### src/rtl/cache_pkg.sv
// Shared types and sizes for the cache line refill engine.
// Lines are LINE_WORDS 32-bit words; slot/offset arithmetic wraps modulo 4.
package cache_pkg;

    localparam int LINE_WORDS  = 4;
    localparam int WORD_W      = 32;
    localparam int LINE_ADDR_W = 28;
    localparam int CNT_W       = 3;
    localparam int SLOT_W      = 2;

    typedef enum logic [1:0] {
        ST_IDLE,
        ST_FILL,
        ST_DRAIN,
        ST_DONE
    } refill_state_e;

    // Wrapping word offset: critical word plus beat count, modulo 4.
    function automatic logic [SLOT_W-1:0] wrap_slot(
        input logic [SLOT_W-1:0] crit,
        input logic [SLOT_W-1:0] cnt
    );
        return crit + cnt;
    endfunction

endpackage

### src/rtl/cache_refill_buf.sv
// Line buffer for the refill engine: one word slot written per enabled cycle.
// Unwritten slots keep their previous contents; reset clears the whole line.
module cache_refill_buf
    import cache_pkg::*;
#(
    parameter int NUM_SLOTS = 4
) (
    input  logic                          i_hclk,
    input  logic                          i_hreset,
    input  logic                          wr_en,
    input  logic [SLOT_W-1:0]             wr_slot,
    input  logic [WORD_W-1:0]             wr_data,
    output logic [NUM_SLOTS*WORD_W-1:0]   line
);

    always_ff @(posedge i_hclk) begin
        if (i_hreset) begin
            line <= '0;
        end else if (wr_en) begin
            line[int'(wr_slot)*WORD_W +: WORD_W] <= wr_data;
        end
    end

endmodule

### src/rtl/cache_line_refill.sv
// Critical-word-first cache line refill engine: issues four wrapping word reads
// downstream, forwards the critical word early and signals when the line is full.
module cache_line_refill #(
    parameter int LINE_WORDS = 4
) (
    input  logic                                           i_hclk,
    input  logic                                           i_hreset,
    input  logic                                           i_req,
    input  logic [cache_pkg::LINE_ADDR_W+cache_pkg::SLOT_W-1:0] i_req_addr,
    output logic                                           o_busy,
    output logic                                           o_crit_valid,
    output logic [cache_pkg::WORD_W-1:0]                   o_crit_data,
    output logic                                           o_done,
    output logic [LINE_WORDS*cache_pkg::WORD_W-1:0]        o_line,
    output logic [cache_pkg::LINE_ADDR_W-1:0]              o_line_addr,
    output logic                                           o_sel,
    output logic [cache_pkg::LINE_ADDR_W+cache_pkg::SLOT_W-1:0] o_addr,
    input  logic [cache_pkg::WORD_W-1:0]                   i_rdata,
    input  logic                                           i_ready
);

    import cache_pkg::*;

    localparam logic [CNT_W-1:0] LAST_BEAT = CNT_W'(LINE_WORDS - 1);
    localparam logic [CNT_W-1:0] ALL_BEATS = CNT_W'(LINE_WORDS);

    refill_state_e       state_q, state_d;
    logic [CNT_W-1:0]    acnt_q, dcnt_q;
    logic [SLOT_W-1:0]   crit_q;
    logic                pending_q;
    logic                addr_beat, data_beat;

    assign addr_beat = o_sel && i_ready;
    assign data_beat = pending_q && i_ready;

    always_comb begin
        state_d = state_q;
        o_sel   = (state_q == ST_FILL) && (acnt_q < ALL_BEATS);
        o_busy  = (state_q != ST_IDLE);
        o_done  = (state_q == ST_DONE);
        o_addr  = {o_line_addr, wrap_slot(crit_q, acnt_q[SLOT_W-1:0])};
        case (state_q)
            ST_IDLE:  if (i_req) state_d = ST_FILL;
            ST_FILL:  if (addr_beat && acnt_q == LAST_BEAT) state_d = ST_DRAIN;
            ST_DRAIN: if (data_beat && dcnt_q == LAST_BEAT) state_d = ST_DONE;
            ST_DONE:  state_d = ST_IDLE;
            default:  state_d = ST_IDLE;
        endcase
    end

    // An address beat always leaves a data beat pending; a lone data beat retires it.
    always_ff @(posedge i_hclk) begin
        if (i_hreset) begin
            state_q      <= ST_IDLE;
            acnt_q       <= '0;
            dcnt_q       <= '0;
            crit_q       <= '0;
            pending_q    <= 1'b0;
            o_line_addr  <= '0;
            o_crit_valid <= 1'b0;
            o_crit_data  <= '0;
        end else begin
            state_q      <= state_d;
            o_crit_valid <= data_beat && (dcnt_q == '0);
            if (data_beat && dcnt_q == '0) begin
                o_crit_data <= i_rdata;
            end
            if (state_q == ST_IDLE && i_req) begin
                o_line_addr <= i_req_addr[LINE_ADDR_W+SLOT_W-1:SLOT_W];
                crit_q      <= i_req_addr[SLOT_W-1:0];
                acnt_q      <= '0;
                dcnt_q      <= '0;
                pending_q   <= 1'b0;
            end else begin
                if (addr_beat) begin
                    acnt_q <= acnt_q + CNT_W'(1);
                end
                if (data_beat) begin
                    dcnt_q <= dcnt_q + CNT_W'(1);
                end
                if (addr_beat) begin
                    pending_q <= 1'b1;
                end else if (data_beat) begin
                    pending_q <= 1'b0;
                end
            end
        end
    end

    cache_refill_buf #(
        .NUM_SLOTS (LINE_WORDS)
    ) u_buf (
        .i_hclk   (i_hclk),
        .i_hreset (i_hreset),
        .wr_en    (data_beat),
        .wr_slot  (wrap_slot(crit_q, dcnt_q[SLOT_W-1:0])),
        .wr_data  (i_rdata),
        .line     (o_line)
    );

endmodule
### config.mk
export PLATFORM = asap7
export DESIGN_NAME = cache_line_refill
export DESIGN_NICKNAME = d
export VERILOG_FILES = /design/src/rtl/cache_pkg.sv /design/src/rtl/cache_refill_buf.sv /design/src/rtl/cache_line_refill.sv
export SDC_FILE = /design/constraint.sdc
export NUM_CORES = 1
export LEC_CHECK = 0
export BUFFER_PORTS_ARGS = -buffer_cell BUFx4_ASAP7_75t_R
export CELL_PAD_IN_SITES_DETAIL_PLACEMENT = 1
export CELL_PAD_IN_SITES_GLOBAL_PLACEMENT = 1
export CORE_ASPECT_RATIO = 1.5
export CORE_MARGIN = 1
export CORE_UTILIZATION = 43
export CORNER = TC
export CTS_CLUSTER_SIZE = 20
export DETAILED_ROUTE_END_ITERATION = 8
export PLACE_DENSITY = 0.88
export SETUP_SLACK_MARGIN = 30.0
export SKIP_CTS_REPAIR_TIMING = 1
export SYNTH_ARGS = -nofsm -noshare
export SYNTH_HDL_FRONTEND = slang
export SYNTH_SLANG_ARGS = --single-unit
### constraint.sdc
# times in ps, capacitances in fF
create_clock -name i_hclk -period 580 [get_ports i_hclk]
set_input_delay 58 -clock i_hclk [delete_from_list [all_inputs] [get_ports i_hclk]]
set_output_delay 58 -clock i_hclk [all_outputs]
set_load 3 [all_outputs]
* Yosys cells after proc, flatten, opt, wreduce, memory -nomap -nowiden *
Cells that the tools add are included.

storage, ports and cells
  output and inout bits = 222
  word-level logic and storage cells = 45
  register bits = 200

operators by class
  magnitude comparators = 1
  reduce and logical (&&, ||, !) cells = 13
  $add $sub $neg = 5
  equality and inequality tests = 8
  shift-type cells = 2
  multiplexer cells = 7

operator list
  kind                         number
  $bwmux W128                  1
  $shift A32 B33 Y128 const A  1
  $shiftx A32 B33 Y128         1
  $neg A7 Y33                  1
  $pmux W2 S4                  1
  $logic_and A1 B1 Y1          7
  $add A3 B1 Y3 const B        2
  $eq A3 B2 Y1 const B         2
  $mux W2                      3
  $add A2 B2 Y2                2
  $eq A2 B2 Y1 const B         2
  $ne A2 B2 Y1 const B         2
  $reduce_bool A2 Y1           2
  $logic_not A3 Y1             1
  $lt A3 B3 Y1 const B         1
  $reduce_and A3 Y1            1
  $eq A2 B1 Y1 const B         1
  $logic_not A2 Y1             1
  $mux W1                      2
  $ne A2 B1 Y1 const B         1
  $reduce_or A2 Y1             1

* Depth between registers and ports, before layout *
Gate-level depths: netlist (run 1).

  word-level depth = 6
  depth in mapped cells = 7

* Modules after synthesis *
Synthesis (run 1) repeated with hierarchy kept, for this count alone.

unflattened totals
  cells, all modules = 1,106
  area, all modules = 135.273 um^2

modules (own cells, without submodules)
  module             area an instance (um^2)  times used  cells each
  cache_refill_buf   89.871                   1           750
  cache_line_refill  45.402                   1           356

* Least setup slack after synthesis (run 1) *
No wires, ideal clock.

  kind = register to register
  start point = register crit_q[1]
  end point = register u_buf.line[10]
  slack = 308.8 ps
  path buffers = 2
  required time = 559.8 ps
  clock period less this slack = 271.2 ps
  stages on the path, launching flop included = 7
  data arrival time = 251.1 ps
  cells stage by stage = DFFHQNx1 XNOR2x1 OR5x1 BUFx3 NAND2x1 BUFx3 OA211x2

on the way
  cells in the longest elaborated chain, start to end = 4
  elaborated cells on any way between the ends = 5

ends and longest elaborated chain
  element                                                      RTL line                 text
  from (decl)                                                  cache_line_refill.sv:29  logic [SLOT_W-1:0] crit_q;
  from (signal assigned)                                       cache_line_refill.sv:70  crit_q <= i_req_addr[SLOT_W-1:0];
  $add A2 B2 Y2 (*)                                            cache_pkg.sv:23          return crit + cnt;
  $neg A7 Y33 (*)                                              cache_refill_buf.sv:20   line[int'(wr_slot)*WORD_W +: WORD_W] <= wr_data;
  $shiftx A32 B33 Y128 or $shift A32 B33 Y128 (tied branches)  cache_refill_buf.sv:20
  $bwmux W128 (*)                                              cache_refill_buf.sv:20
  to (signal, indexed assignment)                              cache_refill_buf.sv:20
  to (decl)                                                    cache_refill_buf.sv:13   output logic [NUM_SLOTS*WORD_W-1:0] line

Every way passes the cells marked *; elsewhere a longest branch is shown, timed or not.
A chain may end at the register's enable or synchronous reset.

* Worst setup path after layout (run 1) *
  start point = register dcnt_q[1]
  end point = register u_buf.line[95]

on the way
  cells in the longest elaborated chain, start to end = 4
  elaborated cells on any way between the ends = 5

ends and longest elaborated chain
  element                                                      RTL line                 text
  from (decl)                                                  cache_line_refill.sv:28  logic [CNT_W-1:0] acnt_q, dcnt_q;
  from (signal assigned)                                       cache_line_refill.sv:79  dcnt_q <= dcnt_q + CNT_W'(1);
  $add A2 B2 Y2 (*)                                            cache_pkg.sv:23
  $neg A7 Y33 (*)                                              cache_refill_buf.sv:20
  $shiftx A32 B33 Y128 or $shift A32 B33 Y128 (tied branches)  cache_refill_buf.sv:20
  $bwmux W128 (*)                                              cache_refill_buf.sv:20

Marks and branches as above.

==> impl_metrics.ini, run 1 <==
[run_status]
status = completed

[cts]
cts.sinks = 200
cts_tree = built
cts_max_level = 4
cts_buffers = 17
clock_latency_ps = 86
clockRootBuffer = BUFx4
cts.path.max_buffers = 2
clk_transition_reported_paths_ps = 18

[die]
dieArea_um2 = 358
io_pins = 288
coreArea_um2 = 281
die_w_um = 15.8
fp.dieH_um = 22.7
core.rowCount = 76
initial_utilization_pct = 43.5

[sta]
finalSetupViolCount = 0
fmax_mhz = 2320
final-hold-violation-count = 0
fin_crit_sh_pct = 74.2
fin_crit_ps = 431
slew_headroom_pct = 17.7
final_max_slew_viol_count = 0
timing.hold.ws_ps = 9.88
finalSetupTns_ps = 0
worst_pin_slew_ps = 263
setup_slack_ps = 149
skew_ps = 5.54
rsz0062_at_grt = false

[setup_path]
crit_required_ps = 652
crit_path_end_kind = flip-flop
crit_fanout = 33
critPathLaunchType = flip-flop
ff2ff_path_depth = 4
rrSetupSlack_ps = 149
critPathArrivalTime_ps = 503
path_class = reg2reg

[global_route]
grt_pass1_wl_um = 4810
grt_usage_pct = 10.7
grt_start_max_net_pins = 113
grt_pass1_vias = 8866
gr-total-overflow = 0

[pwr]
swShare_pct = 23.0
power_density_nw_per_um2 = 5610
p_sw_uw = 200
p_leak_nw = 173
vdd_drop_max_mv = 2.17
p_int_uw = 671
p_comb_share_pct = 11.2
p_total_uw = 871
clkPwrFrac_pct = 39.6
seq_power_share_pct = 49.2

[placed_design]
place_congestion = 0.556
dp_cells = 1323
place_ws_ps = 154
post_dp_cell_area_um2 = 149
io_buffers = 287
hpwl_um = 2340

[finish]
stdcell_count = 1354
n_antenna_cell = 0
final_area_um2 = 155
fin_util_pct = 55.1
fill_cells = 1971
nets = 1256
post_route_cells_drive_above_1_share_pct = 42.6
syn_to_final_growth_pct = 26.7

[synth]
synth.distinct_cells = 26
seq_area_frac_synth_pct = 47.6
synth_seq_cells = 200
async_reset_ff_share_pct = 0
syn_area_um2 = 122
avgSynthCellArea_um2 = 0.125
postSynthCellCount = 977
synth-main-ff-cell = DFFHQNx1
yosys_warnings = 1
synth_nets = 1043

[route]
drt.antenna.violating_nets = 0
drc = 0
drt-wirelength-per-cell_um = 2.36
vias_per_cell = 6.72
vias = 9101
drt-pass1-iter-count = 4
routed_wirelength_um = 3200
drt_iter0_drc = 192

[worst_hold_path]
hold_class = in2reg
whs_path_depth = 2

[flow_run]
max_cap_violations = 0
-- kinds of logic after synthesis --
| family | after synthesis | synth area share [%] |
|---|---|---|
| AO/OA/AOI/OAI | 242 | 21.0 |
| XOR/XNOR | 9 | 1.21 |
| buffers and inverters | 301 | 13.5 |
| flip-flops | 200 | 47.6 |
| AND/OR/NAND/NOR | 225 | 16.6 |
-- synth_stat cells, types with 2 or more instances --
cell | instances | area (um^2)
AND3x1 | 25 | 2.19
INVx1 | 197 | 8.62
NOR2x1 | 5 | 0.437
AND4x1 | 23 | 2.35
XOR2x2 | 3 | 0.481
BUFx6f | 2 | 0.292
AO21x1 | 86 | 7.52
OR5x1 | 2 | 0.233
OR3x1 | 26 | 2.27
XNOR2x2 | 3 | 0.481
DFFHQNx1 | 200 | 58.3
BUFx3 | 14 | 1.22
AND2x2 | 24 | 2.10
OR2x2 | 32 | 2.80
OA211x2 | 117 | 13.6
XNOR2x1 | 2 | 0.350
NAND2x1 | 78 | 6.82
OAI21x1 | 36 | 4.20
BUFx2 | 88 | 6.42
OR4x1 | 7 | 0.714
AOI21x1 | 2 | 0.233
-- layout by cell type (no fill, tap or decap), drive strengths merged, types with 7 or more instances in the layout --
cell and n:
OA211 117, OR2 32, DFFHQN 200, AND4 23, BUF 327, OAI21 36
INV 199, NAND2 79, AO21 86, OR4 7, AND2 24, OR3 26
AND3 25
-- power by group through the flow --
| stage | clock network, mW | registers (mW) | logic, mW |
|---|---|---|---|
| final | 0.345 | 0.428 | 0.0978 |
| after global routing | 0.361 | 0.428 | 0.102 |
| after CTS | 0.348 | 0.428 | 0.0987 |
| after detailed placement | 0 | 0.443 | 0.0984 |
| after global placement | 0 | 0.442 | 0.0974 |
| after floorplan | 0 | 0.441 | 0.0619 |
-- flip-flops by register name, summed over array words and instances (netlist names) --
name	flops
acnt_q	3
crit_q	2
dcnt_q	3
o_crit_data	32
o_crit_valid	1
o_line_addr	28
pending_q	1
state_q	2
u_buf.line	128
-- final timing paths --
path / startpoint / end
setup / recovery: dcnt_q[1] / u_buf.line[95]
hold / removal: i_req_addr[25] / o_line_addr[23]
setup reg to reg: dcnt_q[1] / u_buf.line[95]
hold reg to reg: acnt_q[2] / acnt_q[2]
-- critical path, cell delays in order (launching register included) --
cell,delay [ps]
DFFHQNx1,84
XOR2x1,45
OR5x2,105
NAND2x2,104
OA211x2,52
-- area by class of cell --
| type | instances | area (um^2) | share of cell area, % |
|---|---|---|---|
| timing repair buffer | 298 | 30.4 | 19.6 |
| clock buffer | 29 | 5.67 | 3.66 |
| inverter | 197 | 8.66 | 5.58 |
| clock inverter | 2 | 0.146 | 0.0940 |
| sequential | 200 | 58.3 | 37.6 |
| multi-input combinational | 476 | 47.5 | 30.6 |
| tap | 152 | 4.43 | 2.86 |
-- layer usage --
| layer | global-route usage [%] | up-vias | routed length, um |
|---|---|---|---|
| M2 | 20.5 | 4882 | 1080 |
| M7 | 0 | - | 0 |
| M1 | - | 3540 | - |
| M3 | 23.4 | 527 | 1640 |
| M4 | 4.76 | 152 | 336 |
| M5 | 3.62 | 0 | 142 |
| M6 | 0 | 0 | 0 |
Power figures use the tool's default switching activity.
==> run 2, diff against run 1 <==
Settings changed: ABC_AREA set to 1, CORE_UTILIZATION 43 to 37, PLACE_DENSITY 0.88 to 0.8.
Clock period 580 ps to 370 ps, I/O delays scaled along.
==> impl_metrics.ini, run 2 <==
[run_status]
status = completed

[setup_path]
crit_required_ps = 434
reg2reg_from = crit_q[1]
slowest_delay_ps = 77
crit_family = flip-flops
rrSetupSlack_ps = 58
critPathLaunchType = flip-flop
path_class = reg2reg
cp-startpoint = crit_q[1]
crit_buf_inv = 1
reg2reg_to = u_buf.line[122]
crit_fanout = 35
critPathArrivalTime_ps = 376
ff2ff_path_depth = 5
cp_cell_sequence = XOR2x2, NAND2x2, BUFx3, AND2x2, NOR2x1
crit_path_end_kind = flip-flop
critPathSlowestCell = DFFHQNx1

[synth]
seq_area_frac_synth_pct = 42.1
postSynthCellCount = 1108
synth.area.top_cells = DFFHQNx1 42%, OAI21x1 11%, INVx1 7.4%
synth.distinct_cells = 22
avgSynthCellArea_um2 = 0.125
async_reset_ff_share_pct = 0
yosys_warnings = 1
syn_area_um2 = 138
synth-main-ff-cell = DFFHQNx1
synth_top_area_cell = DFFHQNx1
synth_nets = 1174
synth_seq_cells = 200
synth_commonest_cells = 235 x INVx1, 200 x DFFHQNx1, 134 x OAI21x1, 116 x NOR2x1, 74 x BUFx2
yosys.area.top_type_share_pct = 42.1
yosysMostFrequentCell = INVx1

[pwr]
p_leak_nw = 194
power_density_nw_per_um2 = 8620
p_total_mw = 1.57
swShare_pct = 24.7
p_int_mw = 1.18
p_sw_uw = 388
clkPwrFrac_pct = 43.4
seq_power_share_pct = 42.8
p_comb_share_pct = 13.8
vdd_drop_max_mv = 4.10

[global_route]
gr-total-overflow = 0
grt_pass1_wl_um = 5230
grt_pass1_vias = 9659
grt_usage_pct = 9.01
grt_start_max_net_pins = 50

[sta]
fmax_mhz = 3200
skew_ps = 12.2
setup_slack_ps = 57.5
finalSetupTns_ps = 0
rsz0062_at_grt = false
fin_crit_sh_pct = 84.4
timing.hold.ws_ps = 8.18
final-hold-violation-count = 0
finalSetupViolCount = 0
final_max_slew_viol_count = 0
fin_crit_ps = 312
slew_headroom_pct = 47.9
worst_pin_slew_ps = 167

[die]
fp.dieH_um = 25.7
dieArea_um2 = 457
initial_utilization_pct = 37.4
core.rowCount = 87
die_w_um = 17.8
coreArea_um2 = 370
io_pins = 288

[worst_hold_path]
min_from = i_rdata[2]
hold_class = in2reg
whs_endpoint = u_buf.line[98]
whs_path_depth = 4

[finish]
largest_reg_flops = 128
largest-register = u_buf.line
syn_to_final_growth_pct = 31.3
final_area_um2 = 182
layout_commonest_cell = BUFx4
reg_top3 = u_buf.line x128, o_crit_data x32, o_line_addr x28
nets = 1497
post_route_cells_drive_above_1_share_pct = 41.9
n_antenna_cell = 0
final_cell_mix = 287 x BUFx4, 234 x INVx1, 200 x DFFHQNx1

[route]
vias = 10100
drt-wirelength-per-cell_um = 2.18
drt.antenna.violating_nets = 0
drt_iter0_drc = 118
drt-pass1-iter-count = 3
vias_per_cell = 6.26
drc = 0
routed_wirelength_um = 3530

[cts]
cts_buffers = 17
clock_latency_ps = 85
cts_max_level = 4
cts.sinks = 200
clk_transition_reported_paths_ps = 16
clockRootBuffer = BUFx8
cts_tree = built
cts.path.max_buffers = 2

[flow_run]
max_cap_violations = 0

[placed_design]
place_ws_ps = 64.8
post_dp_cell_area_um2 = 167
hpwl_um = 2600
io_buffers = 287
place_congestion = 0.550
[run 2: cell types whose count changed in the layout (fill, tap and decap cells not counted), sizes merged, moves of 32 or more]
cell   before  now
OR2        32    0
AOI21       2   69
OA211     117    0
NOR2        5  179
AO21       86   36
INV       199  242
OA21        1   60
NAND2      79   12
OAI21      36  134
BUF       327  428
[run 2: per-stage QoR]
stage	util, %	instances
3_3_place_gp	45.2	1492
4_1_cts	47.3	1524
3_5_place_dp	45.2	1492
6_report	49.1	1618
2_1_floorplan	-	1108
5_1_grt	49.1	1618
[run 2: power groups by stage]
stage / registers, mW / logic, mW / clock network (mW)
finish: 0.671 / 0.216 / 0.681
global route: 0.670 / 0.225 / 0.707
CTS: 0.671 / 0.199 / 0.690
detailed placement: 0.691 / 0.198 / 0
global placement: 0.690 / 0.197 / 0
floorplan: 0.689 / 0.131 / 0
[run 2: worst reg2reg max path: cells and delay by family (launching register included)]
family / cells / stage delay [ps]
buffers and inverters: 1 / 38
and+or+nand+nor: 3 / 103
DFF: 1 / 77
xor gates and xnor gates: 1 / 73
[run 2: layer usage]
metal	global-route usage (%)	routed length, um	vias to the layer above
M7	0	0	-
M6	0	0	0
M5	3.36	149	0
M4	3.93	294	141
M3	19.1	1840	480
M2	17.5	1240	5496
M1	-	-	4018
[run 2: layout make-up]
class                           count  area, um^2
Timing Repair Buffer              402        38.5
Multi-Input combinational cell    574        61.8
Inverter                          236        10.4
Clock buffer                       26        7.22
Clock inverter                      6       0.525
Tap cell                          174        5.07
Sequential cell                   200        58.3
Fill cell                        2443         189
[run 2: worst max path at each step]
stage,endpoint,cells after the start,slack [ps]
2_1_floorplan,u_buf.line[72],7,110
6_report,u_buf.line[122],5,58
4_1_cts,u_buf.line[5],6,70
3_5_place_dp,u_buf.line[5],6,65
5_1_grt,u_buf.line[89],6,48
3_3_place_gp,u_buf.line[24],6,69
[run 2: cells by family (layout without fill, tap and decap cells)]
logic type,after synthesis,in the layout,share of synthesized area [%]
buf+inv,334,670,13.2
xor+xnor,7,7,0.811
simple gates,268,268,20.1
flops,200,200,42.1
compound gates,299,299,23.8
==> run 3, diff against run 2 <==
Settings changed: ABC_AREA 1 to 0, CORE_UTILIZATION 37 to 40, PLACE_DENSITY 0.8 to 0.83.
Clock period 370 ps to 311 ps, I/O delays scaled along.
==> impl_metrics.ini, run 3 (same netlist as run 1, synthesis figures left out) <==
[finish]
syn_to_final_growth_pct = 36.2
final_cell_mix = 286 x BUFx4, 196 x INVx1, 196 x DFFHQNx1
reg_top3 = u_buf.line x128, o_crit_data x32, o_line_addr x28
largest_reg_flops = 128
layout_commonest_cell = BUFx4
multi_input_area_um2 = 48.0
nets = 1357
area.sequential_um2 = 58.4
final_area_um2 = 167
n_antenna_cell = 0
fin_util_pct = 54.8
fill_cells = 2106
post_route_cells_drive_above_1_share_pct = 47.7
largest-register = u_buf.line

[die]
die_w_um = 16.3
coreArea_um2 = 304
dieArea_um2 = 381
initial_utilization_pct = 40.3
core.rowCount = 79
io_pins = 288
fp.dieH_um = 23.4

[global_route]
top_usage_layer = M3
grt_usage_pct = 10.2
grt_use_m4_pct = 4.20
grt_pass1_vias = 9053
grt_pass1_wl_um = 4900
use_m2_pct = 19.0
grt_start_max_net_pins = 73
grtUsagem3_pct = 22.3
gr-total-overflow = 0

[placed_design]
io_buffers = 287
place_congestion = 0.557
hpwl_um = 2390
post_dp_cell_area_um2 = 151

[worst_hold_path]
min_from = i_req_addr[2]
hold_class = in2reg
whs_path_depth = 3
whs_endpoint = o_line_addr[0]

[route]
drt-wirelength-per-cell_um = 2.37
drc = 0
vias = 9651
routed_wirelength_um = 3460
drt_iter0_drc = 130
drt.antenna.violating_nets = 0
drt-pass1-iter-count = 4
vias_per_cell = 6.61

[setup_path]
ff2ff_path_depth = 6
crit_fanout = 32
critPathLaunchType = flip-flop
reg2reg_from = crit_q[0]
path_class = reg2reg
critPathArrivalTime_ps = 363
crit_path_end_kind = flip-flop
rrSetupSlack_ps = 18
reg2reg_to = u_buf.line[9]
crit_required_ps = 381

[sta]
fin_crit_ps = 293
finalSetupViolCount = 0
final_max_slew_viol_count = 0
rsz0062_at_grt = true
final-hold-violation-count = 0
timing.hold.ws_ps = 8.69
fmax_mhz = 3410
finalSetupTns_ps = 0
fin_crit_sh_pct = 94.2
worst_pin_slew_ps = 139
skew_ps = 5.25
slew_headroom_pct = 56.6

[cts]
cts_tree = built
clock_latency_ps = 78
cts_buffers = 17
cts.path.max_buffers = 2
clockRootBuffer = BUFx8
cts_max_level = 4
cts.sinks = 200
clk_transition_reported_paths_ps = 15

[pwr]
vdd_drop_max_mv = 4.01
p_leak_nw = 192
power_density_nw_per_um2 = 10900

[flow_run]
max_cap_violations = 0

[run_status]
status = completed
==> run 3: final cells by class <==
| class | instances | area share [%] |
|---|---|---|
| Clock buffer | 24 | 4.27 |
| Clock inverter | 7 | 0.341 |
| Inverter | 197 | 5.20 |
| Multi-Input combinational cell | 478 | 28.8 |
| Sequential cell | 200 | 35.0 |
| Tap cell | 158 | 2.76 |
| Timing Repair Buffer | 397 | 23.6 |
==> run 3: report_power, final <==
group | switching, mW | internal, mW | leakage (nW)
Clock | 0.309 | 0.496 | 11.9
Combinational | 0.0977 | 0.105 | 136
Sequential | 0.0126 | 0.790 | 44.3
==> run 3: routing by layer <==
layer	vias up	routed length (um)
M5	0	143
M6	0	0
M4	149	295
M7	-	0
M1	3747	-
M3	501	1800
M2	5254	1220
==> run 3: how the worst max path moves through the flow <==
| stage | start | end | slack (ps) | depth (start not counted) |
|---|---|---|---|---|
| 2_1_floorplan | crit_q[1] | u_buf.line[10] | 40 | 6 |
| 3_3_place_gp | crit_q[1] | u_buf.line[95] | 15 | 5 |
| 3_5_place_dp | crit_q[1] | u_buf.line[95] | 13 | 5 |
| 4_1_cts | crit_q[1] | u_buf.line[95] | 6 | 5 |
| 5_1_grt | dcnt_q[0] | u_buf.line[17] | 10 | 6 |
| 6_report | crit_q[0] | u_buf.line[9] | 18 | 6 |
==> run 3: per-stage QoR <==
step / instances / worst slack, ps / power [mW]
floorplan: 977 / 39.8 / 0.937
global route: 1461 / 9.71 / 1.85
global placement: 1346 / 14.9 / 1.01
CTS: 1377 / 6.46 / 1.80
detailed placement: 1346 / 13.1 / 1.01
finish: 1461 / 17.9 / 1.81
==> run 3: worst max-delay path, cell delays in order (launching register included) <==
cell	delay, ps
DFFHQNx2	76
BUFx3	27
NAND2x1	11
OR4x1	52
BUFx6f	32
AO21x1	34
OA211x2	36
